<file path="config.mk">
export PLATFORM = ihp-sg13g2
export DESIGN_NAME = exec_seq
export DESIGN_NICKNAME = d
export VERILOG_FILES = /design/src/rtl/exec_seq.sv
export SDC_FILE = /design/constraint.sdc
export NUM_CORES = 1
export LEC_CHECK = 0
export BUFFER_PORTS_ARGS = -buffer_cell sg13g2_buf_2
export CAP_MARGIN = 10
export CORE_MARGIN = 20
export CORE_UTILIZATION = 58
export DETAILED_ROUTE_END_ITERATION = 8
export GPL_ROUTABILITY_DRIVEN = 0
export PLACE_DENSITY_LB_ADDON = 0.1
export SLEW_MARGIN = 20
export SYNTH_ARGS = -nofsm -noshare
export SYNTH_HDL_FRONTEND = slang
export SYNTH_SLANG_ARGS = --single-unit
</file>
<file path="constraint.sdc">
create_clock -name clk -period 10.6 [get_ports clk]
set_input_delay 1.06 -clock clk [delete_from_list [all_inputs] [get_ports clk]]
set_output_delay 1.06 -clock clk [all_outputs]
set_load 0.02 [all_outputs]
</file>
<file path="src/rtl/exec_seq.sv">
// Execute-stage sequencer: drives the combinational ALU for one or two passes per RV32I op (out_trap port under EXEC_TRAP_EN).
// Latency: out_valid two cycles after the accepting cycle for single-pass ops, three for branch/JAL/JALR.
// Backpressure: result held in HOLD until out_ready; in_ready low while executing, and in HOLD unless out_ready and ALLOW_B2B.
module exec_seq #(
    parameter logic [31:0] LINK_OFFSET = 32'd4,
    parameter int          ALLOW_B2B   = 1
) (
    input  logic        clk,
    input  logic        rst,
    input  logic        in_valid,
    output logic        in_ready,
    input  logic [6:0]  in_opcode,
    input  logic [2:0]  in_funct3,
    input  logic        in_funct7_5,
    input  logic [31:0] in_rs1,
    input  logic [31:0] in_rs2,
    input  logic [31:0] in_imm,
    input  logic [31:0] in_pc,
    output logic [2:0]  alu_ctrl,
    output logic [31:0] alu_a,
    output logic [31:0] alu_b,
    input  logic [31:0] alu_out,
    input  logic        alu_zero,
    output logic        out_valid,
    input  logic        out_ready,
    output logic [31:0] out_result,
    output logic        out_br_taken,
    output logic [31:0] out_br_target,
`ifdef EXEC_TRAP_EN
    output logic        out_trap,
`endif
    output logic        out_illegal
);

    localparam logic [2:0] ALU_ADD = 3'd0;
    localparam logic [2:0] ALU_SUB = 3'd1;
    localparam logic [2:0] ALU_AND = 3'd2;
    localparam logic [2:0] ALU_OR  = 3'd3;
    localparam logic [2:0] ALU_XOR = 3'd4;
    localparam logic [2:0] ALU_SLL = 3'd5;
    localparam logic [2:0] ALU_SRA = 3'd6;
    localparam logic [2:0] ALU_SRL = 3'd7;

    localparam logic [6:0] OPC_OP     = 7'b0110011;
    localparam logic [6:0] OPC_OPIMM  = 7'b0010011;
    localparam logic [6:0] OPC_LUI    = 7'b0110111;
    localparam logic [6:0] OPC_AUIPC  = 7'b0010111;
    localparam logic [6:0] OPC_BRANCH = 7'b1100011;
    localparam logic [6:0] OPC_JAL    = 7'b1101111;
    localparam logic [6:0] OPC_JALR   = 7'b1100111;

    typedef enum logic [1:0] {IDLE, EX1, EX2, HOLD} state_t;
    typedef enum logic [2:0] {K_ALU, K_SLT, K_SLTU, K_BR, K_JAL, K_JALR, K_ILL} kind_t;

    typedef struct packed {
        kind_t       kind;
        logic [2:0]  funct3;
        logic [31:0] rs1;
        logic [31:0] imm;
        logic [31:0] pc;
    } op_t;

    state_t      state, state_d;
    op_t         op_q, op_d;
    logic [2:0]  dec_ctrl;
    logic [31:0] dec_a, dec_b, shamt_b;
    logic        accept, two_pass;
    logic        lt_s, lt_u, br_cond, taken_q;
    logic [31:0] link_q, single_res, tgt;

    // Decode straight from the inputs so the first pass is loaded on the accept edge.
    always_comb begin
        op_d.kind   = K_ILL;
        op_d.funct3 = in_funct3;
        op_d.rs1    = in_rs1;
        op_d.imm    = in_imm;
        op_d.pc     = in_pc;
        dec_ctrl    = ALU_ADD;
        dec_a       = '0;
        dec_b       = '0;
        shamt_b     = {27'b0, (in_opcode == OPC_OP) ? in_rs2[4:0] : in_imm[4:0]};
        case (in_opcode)
            OPC_OP, OPC_OPIMM: begin
                op_d.kind = K_ALU;
                dec_a     = in_rs1;
                dec_b     = (in_opcode == OPC_OP) ? in_rs2 : in_imm;
                case (in_funct3)
                    3'b000: dec_ctrl = (in_opcode == OPC_OP && in_funct7_5) ? ALU_SUB : ALU_ADD;
                    3'b001: begin
                        dec_ctrl = ALU_SLL;
                        dec_b    = shamt_b;
                    end
                    3'b010: begin
                        dec_ctrl  = ALU_SUB;
                        op_d.kind = K_SLT;
                    end
                    3'b011: begin
                        dec_ctrl  = ALU_SUB;
                        op_d.kind = K_SLTU;
                    end
                    3'b100: dec_ctrl = ALU_XOR;
                    3'b101: begin
                        dec_ctrl = in_funct7_5 ? ALU_SRA : ALU_SRL;
                        dec_b    = shamt_b;
                    end
                    3'b110: dec_ctrl = ALU_OR;
                    default: dec_ctrl = ALU_AND;
                endcase
            end
            OPC_LUI: begin
                op_d.kind = K_ALU;
                dec_b     = in_imm;
            end
            OPC_AUIPC: begin
                op_d.kind = K_ALU;
                dec_a     = in_pc;
                dec_b     = in_imm;
            end
            OPC_BRANCH: begin
                if (in_funct3 != 3'b010 && in_funct3 != 3'b011) begin
                    op_d.kind = K_BR;
                    dec_ctrl  = ALU_SUB;
                    dec_a     = in_rs1;
                    dec_b     = in_rs2;
                end
            end
            OPC_JAL: begin
                op_d.kind = K_JAL;
                dec_a     = in_pc;
                dec_b     = LINK_OFFSET;
            end
            OPC_JALR: begin
                if (in_funct3 == 3'b000) begin
                    op_d.kind = K_JALR;
                    dec_a     = in_pc;
                    dec_b     = LINK_OFFSET;
                end
            end
            default: ;
        endcase
    end

    // Signed/unsigned compare from the SUB pass: sign-mismatch decides without looking at the difference.
    assign lt_s = (alu_a[31] ^ alu_b[31]) ? alu_a[31] : alu_out[31];
    assign lt_u = (alu_a[31] ^ alu_b[31]) ? alu_b[31] : alu_out[31];

    always_comb begin
        case (op_q.funct3)
            3'b000:  br_cond = alu_zero;
            3'b001:  br_cond = !alu_zero;
            3'b100:  br_cond = lt_s;
            3'b101:  br_cond = !lt_s;
            3'b110:  br_cond = lt_u;
            default: br_cond = !lt_u;
        endcase
    end

    always_comb begin
        case (op_q.kind)
            K_SLT:   single_res = {31'b0, lt_s};
            K_SLTU:  single_res = {31'b0, lt_u};
            K_ILL:   single_res = '0;
            default: single_res = alu_out;
        endcase
    end

    assign two_pass = (op_q.kind == K_BR) || (op_q.kind == K_JAL) || (op_q.kind == K_JALR);
    assign tgt      = (op_q.kind == K_JALR) ? {alu_out[31:1], 1'b0} : alu_out;

`ifdef EXEC_TRAP_EN
    logic misal;
    assign misal = taken_q && (tgt[1:0] != 2'b00);
`endif

    always_ff @(posedge clk or posedge rst) begin
        if (rst) begin
            state <= IDLE;
        end else begin
            state <= state_d;
        end
    end

    always_comb begin
        state_d   = state;
        in_ready  = 1'b0;
        out_valid = 1'b0;
        case (state)
            IDLE: in_ready = 1'b1;
            HOLD: begin
                out_valid = 1'b1;
                in_ready  = out_ready && (ALLOW_B2B != 0);
            end
            default: ;
        endcase
        accept = in_valid && in_ready;
        case (state)
            IDLE: if (accept) state_d = EX1;
            EX1:  state_d = two_pass ? EX2 : HOLD;
            EX2:  state_d = HOLD;
            HOLD: if (out_ready) state_d = accept ? EX1 : IDLE;
            default: state_d = IDLE;
        endcase
    end

    always_ff @(posedge clk or posedge rst) begin
        if (rst) begin
            op_q          <= '0;
            alu_ctrl      <= ALU_ADD;
            alu_a         <= '0;
            alu_b         <= '0;
            taken_q       <= 1'b0;
            link_q        <= '0;
            out_result    <= '0;
            out_br_taken  <= 1'b0;
            out_br_target <= '0;
            out_illegal   <= 1'b0;
`ifdef EXEC_TRAP_EN
            out_trap      <= 1'b0;
`endif
        end else if (accept) begin
            op_q     <= op_d;
            alu_ctrl <= dec_ctrl;
            alu_a    <= dec_a;
            alu_b    <= dec_b;
        end else if (state == EX1) begin
            if (two_pass) begin
                alu_ctrl <= ALU_ADD;
                alu_a    <= (op_q.kind == K_JALR) ? op_q.rs1 : op_q.pc;
                alu_b    <= op_q.imm;
                taken_q  <= (op_q.kind == K_BR) ? br_cond : 1'b1;
                link_q   <= (op_q.kind == K_BR) ? 32'd0 : alu_out;
            end else begin
                alu_ctrl      <= ALU_ADD;
                alu_a         <= '0;
                alu_b         <= '0;
                out_result    <= single_res;
                out_br_taken  <= 1'b0;
                out_br_target <= '0;
                out_illegal   <= (op_q.kind == K_ILL);
`ifdef EXEC_TRAP_EN
                out_trap      <= 1'b0;
`endif
            end
        end else if (state == EX2) begin
            alu_ctrl      <= ALU_ADD;
            alu_a         <= '0;
            alu_b         <= '0;
            out_br_target <= tgt;
            out_illegal   <= 1'b0;
`ifdef EXEC_TRAP_EN
            // A misaligned redirect becomes a trap: no redirect and no link write.
            out_trap      <= misal;
            out_br_taken  <= taken_q && !misal;
            out_result    <= misal ? 32'd0 : link_q;
`else
            out_br_taken  <= taken_q;
            out_result    <= link_q;
`endif
        end
    end

endmodule

</file>
# Yosys cells after proc, flatten, opt, wreduce, memory -nomap -nowiden
# Cells that the tools add are included.
# word_totals
register_bits,270
in_bits,176
elab_cells,124
output_inout_bits,135
# classes
bitwise,2
reduce_logical,21
n_eq_ne,31
muxes,55
# op_table
cell,n
32-bit 2-to-1 mux,20
32-bit one-hot mux with 5 select lines,1
32-bit one-hot mux with 4 select lines,1
32-bit one-hot mux with 3 select lines,1
"3-bit equality test, second input constant",9
"7-bit equality test, second input constant",3
3-bit one-hot mux with 6 select lines,1
1-bit 2-to-1 mux,16
3-bit 2-to-1 mux,5
3-bit one-hot mux with 5 select lines,1
"7-bit by 5-bit equality test with 1-bit output, second input constant",2
"7-bit by 6-bit equality test with 1-bit output, second input constant",2
"3-bit by 2-bit equality test with 1-bit output, second input constant",4
2-bit OR reduction,5
"3-bit by 1-bit equality test with 1-bit output, second input constant",3
2-bit one-hot mux with 4 select lines,1
3-bit zero test,2
2-bit 2-to-1 mux,3
"2-bit != test, second input constant",3
"3-bit by 2-bit != test with 1-bit output, second input constant",2
3-bit one-hot mux with 2 select lines,1
3-bit AND reduction,2
5-bit 2-to-1 mux,1
1-bit one-hot mux with 5 select lines,1
other kinds (13),19

# Longest topological paths before layout
# Gate-level depths: netlist of run 1.
# depth
word_depth,6
mapped_depth,10
ltp_nobuf,5

# Worst setup path before layout of run 1
# No wires, ideal clock.
# synth_timing
kind,input to output
startpoint,input port out_ready
endpoint,output port in_ready
arrival_ns,1.326
required_time_ns,9.540
path_slack_ns,8.214
cell_stages,2
path_buffers,0
path_cell_list,nand3_1 > nand2_1
# synth_between
elab_chain_cells,1
# synth_rtl
item,line_no,rtl
"start, declared",25,"input logic out_ready,"
1-bit one-hot mux with 2 select lines,187,case (state)
"end, declared",11,"output logic in_ready,"
# Every way passes these cells.

==> flow_summary.toml, run 1 <==
[timing]
fin_crit_sh = 0.249
fin_crit_ps = 2640
fin_skew_ps = 4.33
holdWs_ps = 283
fmax_mhz = 379
slew_viol_final = 0
rsz0062_at_grt = "no"
max_slew_margin = 0.864
setup_viol = 0
timing.setup.tns_ps = 0
hold_violations = 0
worst_pin_slew_ps = 341
drv_fanout = 0

[die]
die_w_um = 236
die_h_um = 236
die_area_mm2 = 0.0557
pin_count = 311
row_count = 51
core_mm2 = 0.0378
num_tap_cells = 0
start_util = 0.590

[critical_path]
cp_data_arrival_time_ps = 2760
cp_slowest_cell = "buf_1"
critPathRequiredTime_ps = 10720
path_max_fanout = 8
worst_path_most_repeated_cell = "buf_1"
critPathKind = "in -> async"
start_kind = "input pin"
cpPeakStageDelay_ps = 250
path_cells = "buf_2 -> inv_1 -> buf_1 -> buf_1 -> buf_1 -> buf_1 -> buf_1 -> buf_1 -> buf_1"
cp-end-kind = "asynchronous set/reset pin"

[pwr]
pwr-share-comb = 0.243
total_power_uw = 4010
seq_power_share = 0.531
max-vdd-ir-drop_mv = 1.95
p_per_area_mw_per_mm2 = 147
switching_power_uw = 1010
p_leak_uw = 0.854
switching_share = 0.251
cell_internal_pwr_uw = 3000
clock_power_share = 0.226

[grt]
track_usage = 0.111
grt_max_degree = 9
grt_pass1_vias = 10600
grt_pass1_wl_um = 73000
antenna_found_initial = 0
gr-total-overflow = 0

[route]
wire_per_inst_um = 30.3
drt-total-wl_um = 48100
vias = 10000
vias_per_cell = 6.31
first_iter_violations = 589
ant_nets = 0
drc = 0
drt_first_pass_iters = 5

[finish]
layout-drive-gt1-share = 0.234
final_net_count = 1759
fin_cells = 1588
n_antenna_cell = 0
nFillCells = 1696
area_delta_synth_final_pct = 22.0

[logic_synthesis]
synth_area_mm2 = 0.0223
yosysMostFrequentCell = "dfrbpq_1"
synth_top_cells_by_area = "dfrbpq_1, a22oi_1, mux2_1, o21ai_1, a21o_1"
synth_cell_types = 31
synth_fp_nets = 1349
yosysWarnings = 1
synth_top_area_frac = 0.594
synth_top_cell_by_area = "dfrbpq_1"
synth_top_cells_by_count = "dfrbpq_1, o21ai_1, a22oi_1"
ys_ff_latch = 270
avgSynthCellArea_um2 = 19.0
syn_inst = 1173
yosys_most_used_dff = "dfrbpq_1"
synth-seq-area-share = 0.594

[placement]
place_inst = 1538
hpwl_um = 38100
place.port_buffers = 310

[clock_network]
cts_inserted_buffers = 43
clkLatencyLatePin_ps = 300
post-cts-setup-buffers = 0
htree_levels = 3
post_cts_resized = 0
clkSinkCount = 270
cts_hold_buffers = 0
tritoncts = "built"
clk_path_buf_depth = 3
cts.clk_slew.worst_paths_ps = 20
cts-root-buf = "buf_8"

[run_status]
status = "finished, final reports clean"

[run]
cap_viol_max_count = 0

[min_path]
min-delay-path-class = "reg -> reg"
## layout by cell type (no fill, tap or decap), drive strengths merged
cell type	n
or3	1
o21ai	155
nand3	36
and2	5
and3	1
buf	510
nor2	44
nor3	9
inv	127
nand3b	3
a22oi	145
nand2	59
a21oi	47
mux2	83
nor2b	12
nor4	5
dfrbpq	270
nand4	4
or2	2
a221oi	1
nand2b	10
a21o	59
## kinds of logic after synthesis
kind of cell / Yosys count / synth area share
AOI/OAI and AO/OA: 407 / 0.188
DFF: 270 / 0.594
buffers and inverters: 222 / 0.0777
and+or+nand+nor: 191 / 0.0734
muxes: 83 / 0.0676
## state kept, by name, indices dropped and copies added (netlist names)
signal and flops:
alu_b 32, link_q 32, out_result 32, taken_q 1, out_illegal 1, out_br_target 32, out_br_taken 1, op_q 102
state 2, alu_ctrl 3, alu_a 32
## worst max-delay path, delay by kind of cell
kind | cells | cell delay [ps]
buffers and inverters | 9 | 1700
## final cells by class
| type | count | area, µm² | share of cell area |
|---|---|---|---|
| Sequential cell | 270 | 13200 | 0.487 |
| Multi-Input combinational cell | 681 | 7330 | 0.270 |
| Timing Repair Buffer | 461 | 3910 | 0.144 |
| Clock buffer | 49 | 2030 | 0.0745 |
| Inverter | 126 | 686 | 0.0252 |
| Clock inverter | 1 | 7.26 | 0.000267 |
## power by group through the flow
stage / clock, µW / sequential (µW) / combinational (µW)
CTS: 908 / 2130 / 980
global route: 944 / 2160 / 1080
detailed placement: 0 / 2140 / 970
finish: 904 / 2130 / 976
floorplan: 0 / 2220 / 585
global placement: 0 / 2130 / 948
## path summary, 6_finish.rpt
path / from / end / slack, ps / cells after the start
max: rst / alu_a[7] / 7960 / 9
min: op_q[36] / op_q[36] / 280 / 2
max reg2reg: op_q[101] / out_br_target[1] / 8310 / 12
min reg2reg: op_q[36] / op_q[36] / 280 / 2
max in group clk: out_ready / in_ready / 8010 / 4
min in group asynchronous: rst / out_br_target[21] / 1020 / 2
## through the flow
step	setup slack (ps)	utilization	area, µm²
6_report	7960	0.720	27200
5_1_grt	7870	0.720	27200
4_1_cts	7970	0.720	27200
3_5_place_dp	7660	0.666	25200
3_3_place_gp	7710	0.666	25200
2_1_floorplan	4770	-	22300
## routing by layer
| layer | vias to the layer above | wire, µm | share of wire | global-route usage |
|---|---|---|---|---|
| Metal5 | - | 0 | 0 | 0 |
| Metal4 | 0 | 1500 | 0.031 | 0.00102 |
| Metal3 | 225 | 20400 | 0.43 | 0.169 |
| Metal2 | 4660 | 26100 | 0.54 | 0.287 |
| Metal1 | 5142 | - | - | - |
No activity file was read; power rests on OpenSTA's default activity.
==> inputs of run 2 (changes only) <==
--- a/config.mk
+++ b/config.mk
@@ -8,7 +8,7 @@
 export BUFFER_PORTS_ARGS = -buffer_cell sg13g2_buf_2
 export CAP_MARGIN = 10
 export CORE_MARGIN = 20
-export CORE_UTILIZATION = 58
+export CORE_UTILIZATION = 54
 export DETAILED_ROUTE_END_ITERATION = 8
 export GPL_ROUTABILITY_DRIVEN = 0
 export PLACE_DENSITY_LB_ADDON = 0.1
==> constraint.sdc (replaced) <==
create_clock -name clk -period 2.55 [get_ports clk]
set_input_delay 0.255 -clock clk [delete_from_list [all_inputs] [get_ports clk]]
set_output_delay 0.255 -clock clk [all_outputs]
set_load 0.02 [all_outputs]
==> run 2 against run 1 <==
  * Sequential cell count unchanged
  * Core utilization decreased by 4.7 points
  * Sequential power increased to 4.2 times the previous value
  * Setup slack got worse by 7200 ps
  * Global-route usage decreased by 0.48 points
  * Clock power grew to 4.2 times the previous value
==> flow_summary.toml, run 2 (synthesis gave the netlist of run 1 again) <==
[run_status]
status = "finished, final reports clean"

[die]
die_w_um = 243
die_area_mm2 = 0.0591
row_count = 53
num_tap_cells = 0
pin_count = 311
core_mm2 = 0.0406
die_h_um = 243
start_util = 0.549

[clock_network]
cts.clk_slew.worst_paths_ps = 30
tritoncts = "built"
htree_levels = 3
cts_hold_buffers = 0
clkLatencyLatePin_ps = 300
post_cts_resized = 0
clk_path_buf_depth = 3
post-cts-setup-buffers = 0
clkSinkCount = 270
cts_inserted_buffers = 43
cts-root-buf = "buf_8"

[critical_path]
cp-endpoint = "alu_a[23]"
r2r-start = "state[1]"
crit_buf_inv = 4
worst_path_most_repeated_cell = "buf_1"
cp-end-kind = "register"
critPathRequiredTime_ps = 2730
critPathKind = "reg -> reg"
cp_data_arrival_time_ps = 1960
rr_worst_depth = 9
r2r_end = "alu_a[23]"
path_cells = "nand3_1 -> a21oi_2 -> buf_2 -> buf_1 -> buf_1 -> buf_1 -> nand2_1 -> o21ai_1 -> a21o_1"
crit_start = "state[1]"
cpPeakStageDelay_ps = 220
path_delay_family = "buffers and inverters"
cp_slowest_cell = "buf_1"
path_max_fanout = 8
start_kind = "register"
cp.depth = 9
r2r_slack_ps = 770

[grt]
antenna_found_initial = 0
track_usage = 0.106
gr-total-overflow = 0
grt_pass1_wl_um = 73900
grt_max_degree = 9
grt_pass1_vias = 10700

[placement]
hpwl_um = 38800
place.port_buffers = 310

[route]
vias = 10000
wire_per_inst_um = 30.6
drc = 0
vias_per_cell = 6.27
first_iter_violations = 612
ant_nets = 0
drt_first_pass_iters = 4
drt-total-wl_um = 49000

[timing]
max_slew_margin = 0.851
fin_crit_ps = 1780
worst_pin_slew_ps = 372
fin_crit_sh = 0.698
holdWs_ps = 136
timing.setup.tns_ps = 0
fmax_mhz = 562
setup_viol = 0
fin_skew_ps = 7.41
hold_violations = 0
drv_fanout = 0
slew_viol_final = 0
rsz0062_at_grt = "no"

[finish]
final_net_count = 1773
top_register = "op_q"
largest_reg_flops = 102
area_delta_synth_final_pct = 22.5
layout-drive-gt1-share = 0.237
n_antenna_cell = 0
mostFrequentLayoutCell = "buf_2"
final_cell_mix = "buf_2, dfrbpq_1, buf_1, o21ai_1, a22oi_1"

[pwr]
p_leak_uw = 1.03
max-vdd-ir-drop_mv = 12.7
p_per_area_mw_per_mm2 = 611

[run]
cap_viol_max_count = 0

[min_path]
min-delay-path-class = "in -> reg"
## run 2: cell types whose count changed in the layout (fill, tap and decap cells not counted)
cell	previous run	this run
inv_1	126	125
inv_4	0	1
buf_1	151	157
buf_4	0	1
buf_2	310	317
## run 2: layout make-up
class / count / area [µm²]
clock inverters: 1 / 7.26
flip-flops and latches: 270 / 13200
clock buffers: 49 / 2030
inverters: 126 / 691
fillers: 1915 / 13300
repair buffers: 475 / 4030
multi-input cells: 681 / 7330
## run 2: worst reg2reg max path, delay by kind of cell (launching register included)
| family | cells | stage delay (ps) |
|---|---|---|
| and+or+nand+nor | 2 | 280 |
| DFF | 1 | 200 |
| buffers and inverters | 4 | 780 |
| AOI/OAI and AO/OA | 3 | 400 |
## run 2: metrics by stage
step                      cell area [µm²]  utilization  cells  worst slack, ps  total power (µW)
after global placement              25300        0.623   1552              689             12900
after floorplan                     22300            -   1173              904             11600
after global routing                27300        0.673   1602              606             17400
after CTS                           27300        0.673   1602              774             16700
after detailed placement            25300        0.623   1552              649             12900
final                               27300        0.673   1602              770             16700
## run 2: worst min-delay path by stage
stage	startpoint	endpoint	slack (ps)	cells past startpoint
finish	in_rs1[22]	op_q[86]	140	3
global route	in_rs1[22]	op_q[86]	100	3
CTS	in_rs1[22]	op_q[86]	100	3
detailed placement	op_q[45]	op_q[45]	280	2
global placement	op_q[32]	op_q[32]	270	2
floorplan	op_q[32]	op_q[32]	260	2
## run 2: report_power, final
| group | internal [µW] | switching [µW] | total [µW] |
|---|---|---|---|
| Clock | 2530 | 1250 | 3780 |
| Combinational | 1730 | 2360 | 4090 |
| Sequential | 8230 | 604 | 8840 |
## run 2: routing by layer
metal	global-route usage	wire, µm	vias to the layer above
Metal5	0	3	-
Metal2	0.260	25500	4673
Metal1	-	-	5168
Metal3	0.171	22000	195
Metal4	0.00355	1470	2
==> inputs of run 3 (changes only) <==
--- a/config.mk
+++ b/config.mk
@@ -8,7 +8,7 @@
 export BUFFER_PORTS_ARGS = -buffer_cell sg13g2_buf_2
 export CAP_MARGIN = 10
 export CORE_MARGIN = 20
-export CORE_UTILIZATION = 54
+export CORE_UTILIZATION = 49
 export DETAILED_ROUTE_END_ITERATION = 8
 export GPL_ROUTABILITY_DRIVEN = 0
 export PLACE_DENSITY_LB_ADDON = 0.1
==> constraint.sdc (replaced) <==
create_clock -name clk -period 1.51 [get_ports clk]
set_input_delay 0.151 -clock clk [delete_from_list [all_inputs] [get_ports clk]]
set_output_delay 0.151 -clock clk [all_outputs]
set_load 0.02 [all_outputs]
==> run 3 against run 2 <==
  * Final cell count up 2.8%
  * Design area up 3.1%
  * Clock power up 70%
  * Combinational power up 79%
  * Largest power group unchanged
==> flow_summary.toml, run 3 (synthesis gave the netlist of run 1 again) <==
[timing]
worst_slack_ps = 109
setup_viol = 0
slew_viol_final = 0
worst_pin_slew_ps = 360
rsz0062_at_grt = "no"
fin_crit_sh = 0.927
timing.setup.tns_ps = 0
fin_skew_ps = 17.6
fin_crit_ps = 1400
hold_violations = 0
max_slew_margin = 0.856
drv_fanout = 0
fmax_mhz = 714

[finish]
layout-drive-gt1-share = 0.262
area_delta_synth_final_pct = 26.3
fin_cells = 1647
largest_reg_flops = 102
mostFrequentLayoutCell = "buf_2"
top_register = "op_q"
n_antenna_cell = 0
final_cell_mix = "buf_2, dfrbpq_1, o21ai_1, a22oi_1, buf_1"
final_net_count = 1818

[route]
route.metal4.wl_um = 1120
ant_nets = 0
vias = 10100
metal3WireLength_um = 23200
drc = 0
wire_per_inst_um = 31.0
first_iter_violations = 510
vias_per_cell = 6.14
drt_first_pass_iters = 4
drt-total-wl_um = 51000
drt-metal2-wl_um = 26700

[die]
pin_count = 311
start_util = 0.503
row_count = 55
core_mm2 = 0.0443
die_area_mm2 = 0.0642
die_w_um = 253
die_h_um = 253
num_tap_cells = 0

[placement]
place_inst = 1580
hpwl_um = 40400
place.port_buffers = 310
place_worst_setup_slack_ps = 55.9

[critical_path]
cp-end-kind = "register"
start_kind = "register"
cp_data_arrival_time_ps = 1580
critPathKind = "reg -> reg"
path_max_fanout = 8
critPathRequiredTime_ps = 1690

[clock_network]
cts.clk_slew.worst_paths_ps = 30
cts-root-buf = "buf_8"
tritoncts = "built"
htree_levels = 3
cts_inserted_buffers = 43
clkLatencyLatePin_ps = 310
clkSinkCount = 270
clk_path_buf_depth = 3

[pwr]
max-vdd-ir-drop_mv = 15.8
p_per_area_mw_per_mm2 = 1020
p_leak_uw = 1.21

[grt]
grt_max_degree = 9
track_usage = 0.102
grt_pass1_wl_um = 77100
grt_pass1_vias = 10900
gr-total-overflow = 0
antenna_found_initial = 0

[run]
cap_viol_max_count = 0

[min_path]
min-delay-path-class = "in -> reg"

[run_status]
status = "finished, final reports clean"
-- run 3: per-layer routing --
layer   vias up  GRT usage  share of wire
Metal1     5275          -              -
Metal2     4672      0.248           0.52
Metal3      162      0.167           0.45
Metal4        0          0          0.022
Metal5        -          0              0
-- run 3: worst paths after layout --
kind                             start  slack (ps)                end  cells past startpoint
min                        alu_out[20]          30  out_br_target[20]                      3
min in group asynchronous          rst          90  out_br_target[26]                      2
max                           state[0]         110           op_q[42]                      6
max reg2reg                   state[0]         110           op_q[42]                      6
max in group asynchronous          rst         810          alu_a[15]                      5
min reg2reg                   op_q[61]         290           op_q[61]                      2
-- run 3: layout make-up --
type / count / area [µm²]
fillers: 2234 / 16100
flip-flops and latches: 270 / 13200
multi-input cells: 681 / 7330
repair buffers: 520 / 4870
clock buffers: 49 / 2030
inverters: 126 / 699
clock inverters: 1 / 7.26
-- run 3: critical path: stages (launching register included) --
cell	delay (ps)
dfrbpq_1	220
nand3_1	160
a21oi_2	140
buf_4	160
buf_1	190
buf_2	210
mux2_1	180
-- run 3: power by group --
| part | internal [µW] | switching (µW) |
|---|---|---|
| Combinational | 3270 | 4070 |
| Clock | 4270 | 2160 |
| Sequential | 13900 | 1020 |
-- run 3: per-stage QoR --
step                cell area (µm²)  hold WS (ps)  utilization  power (µW)
global route                  28200         0.405        0.636       30000
finish                        28200          28.8        0.636       28700
CTS                           27900         0.779        0.630       28700
global placement              25900           273        0.584       22100
floorplan                     22300           250            -       19500
detailed placement            25900           277        0.584       22300
-- run 3: what timing repair did --
item / 4_1_cts / 5_1_grt
gates resized for setup: 0 / 7
setup endpoints to repair: 0 / 40
endpoints found under the hold margin: 0 / 11
hold buffers: 0 / 11
setup buffers: 0 / 6
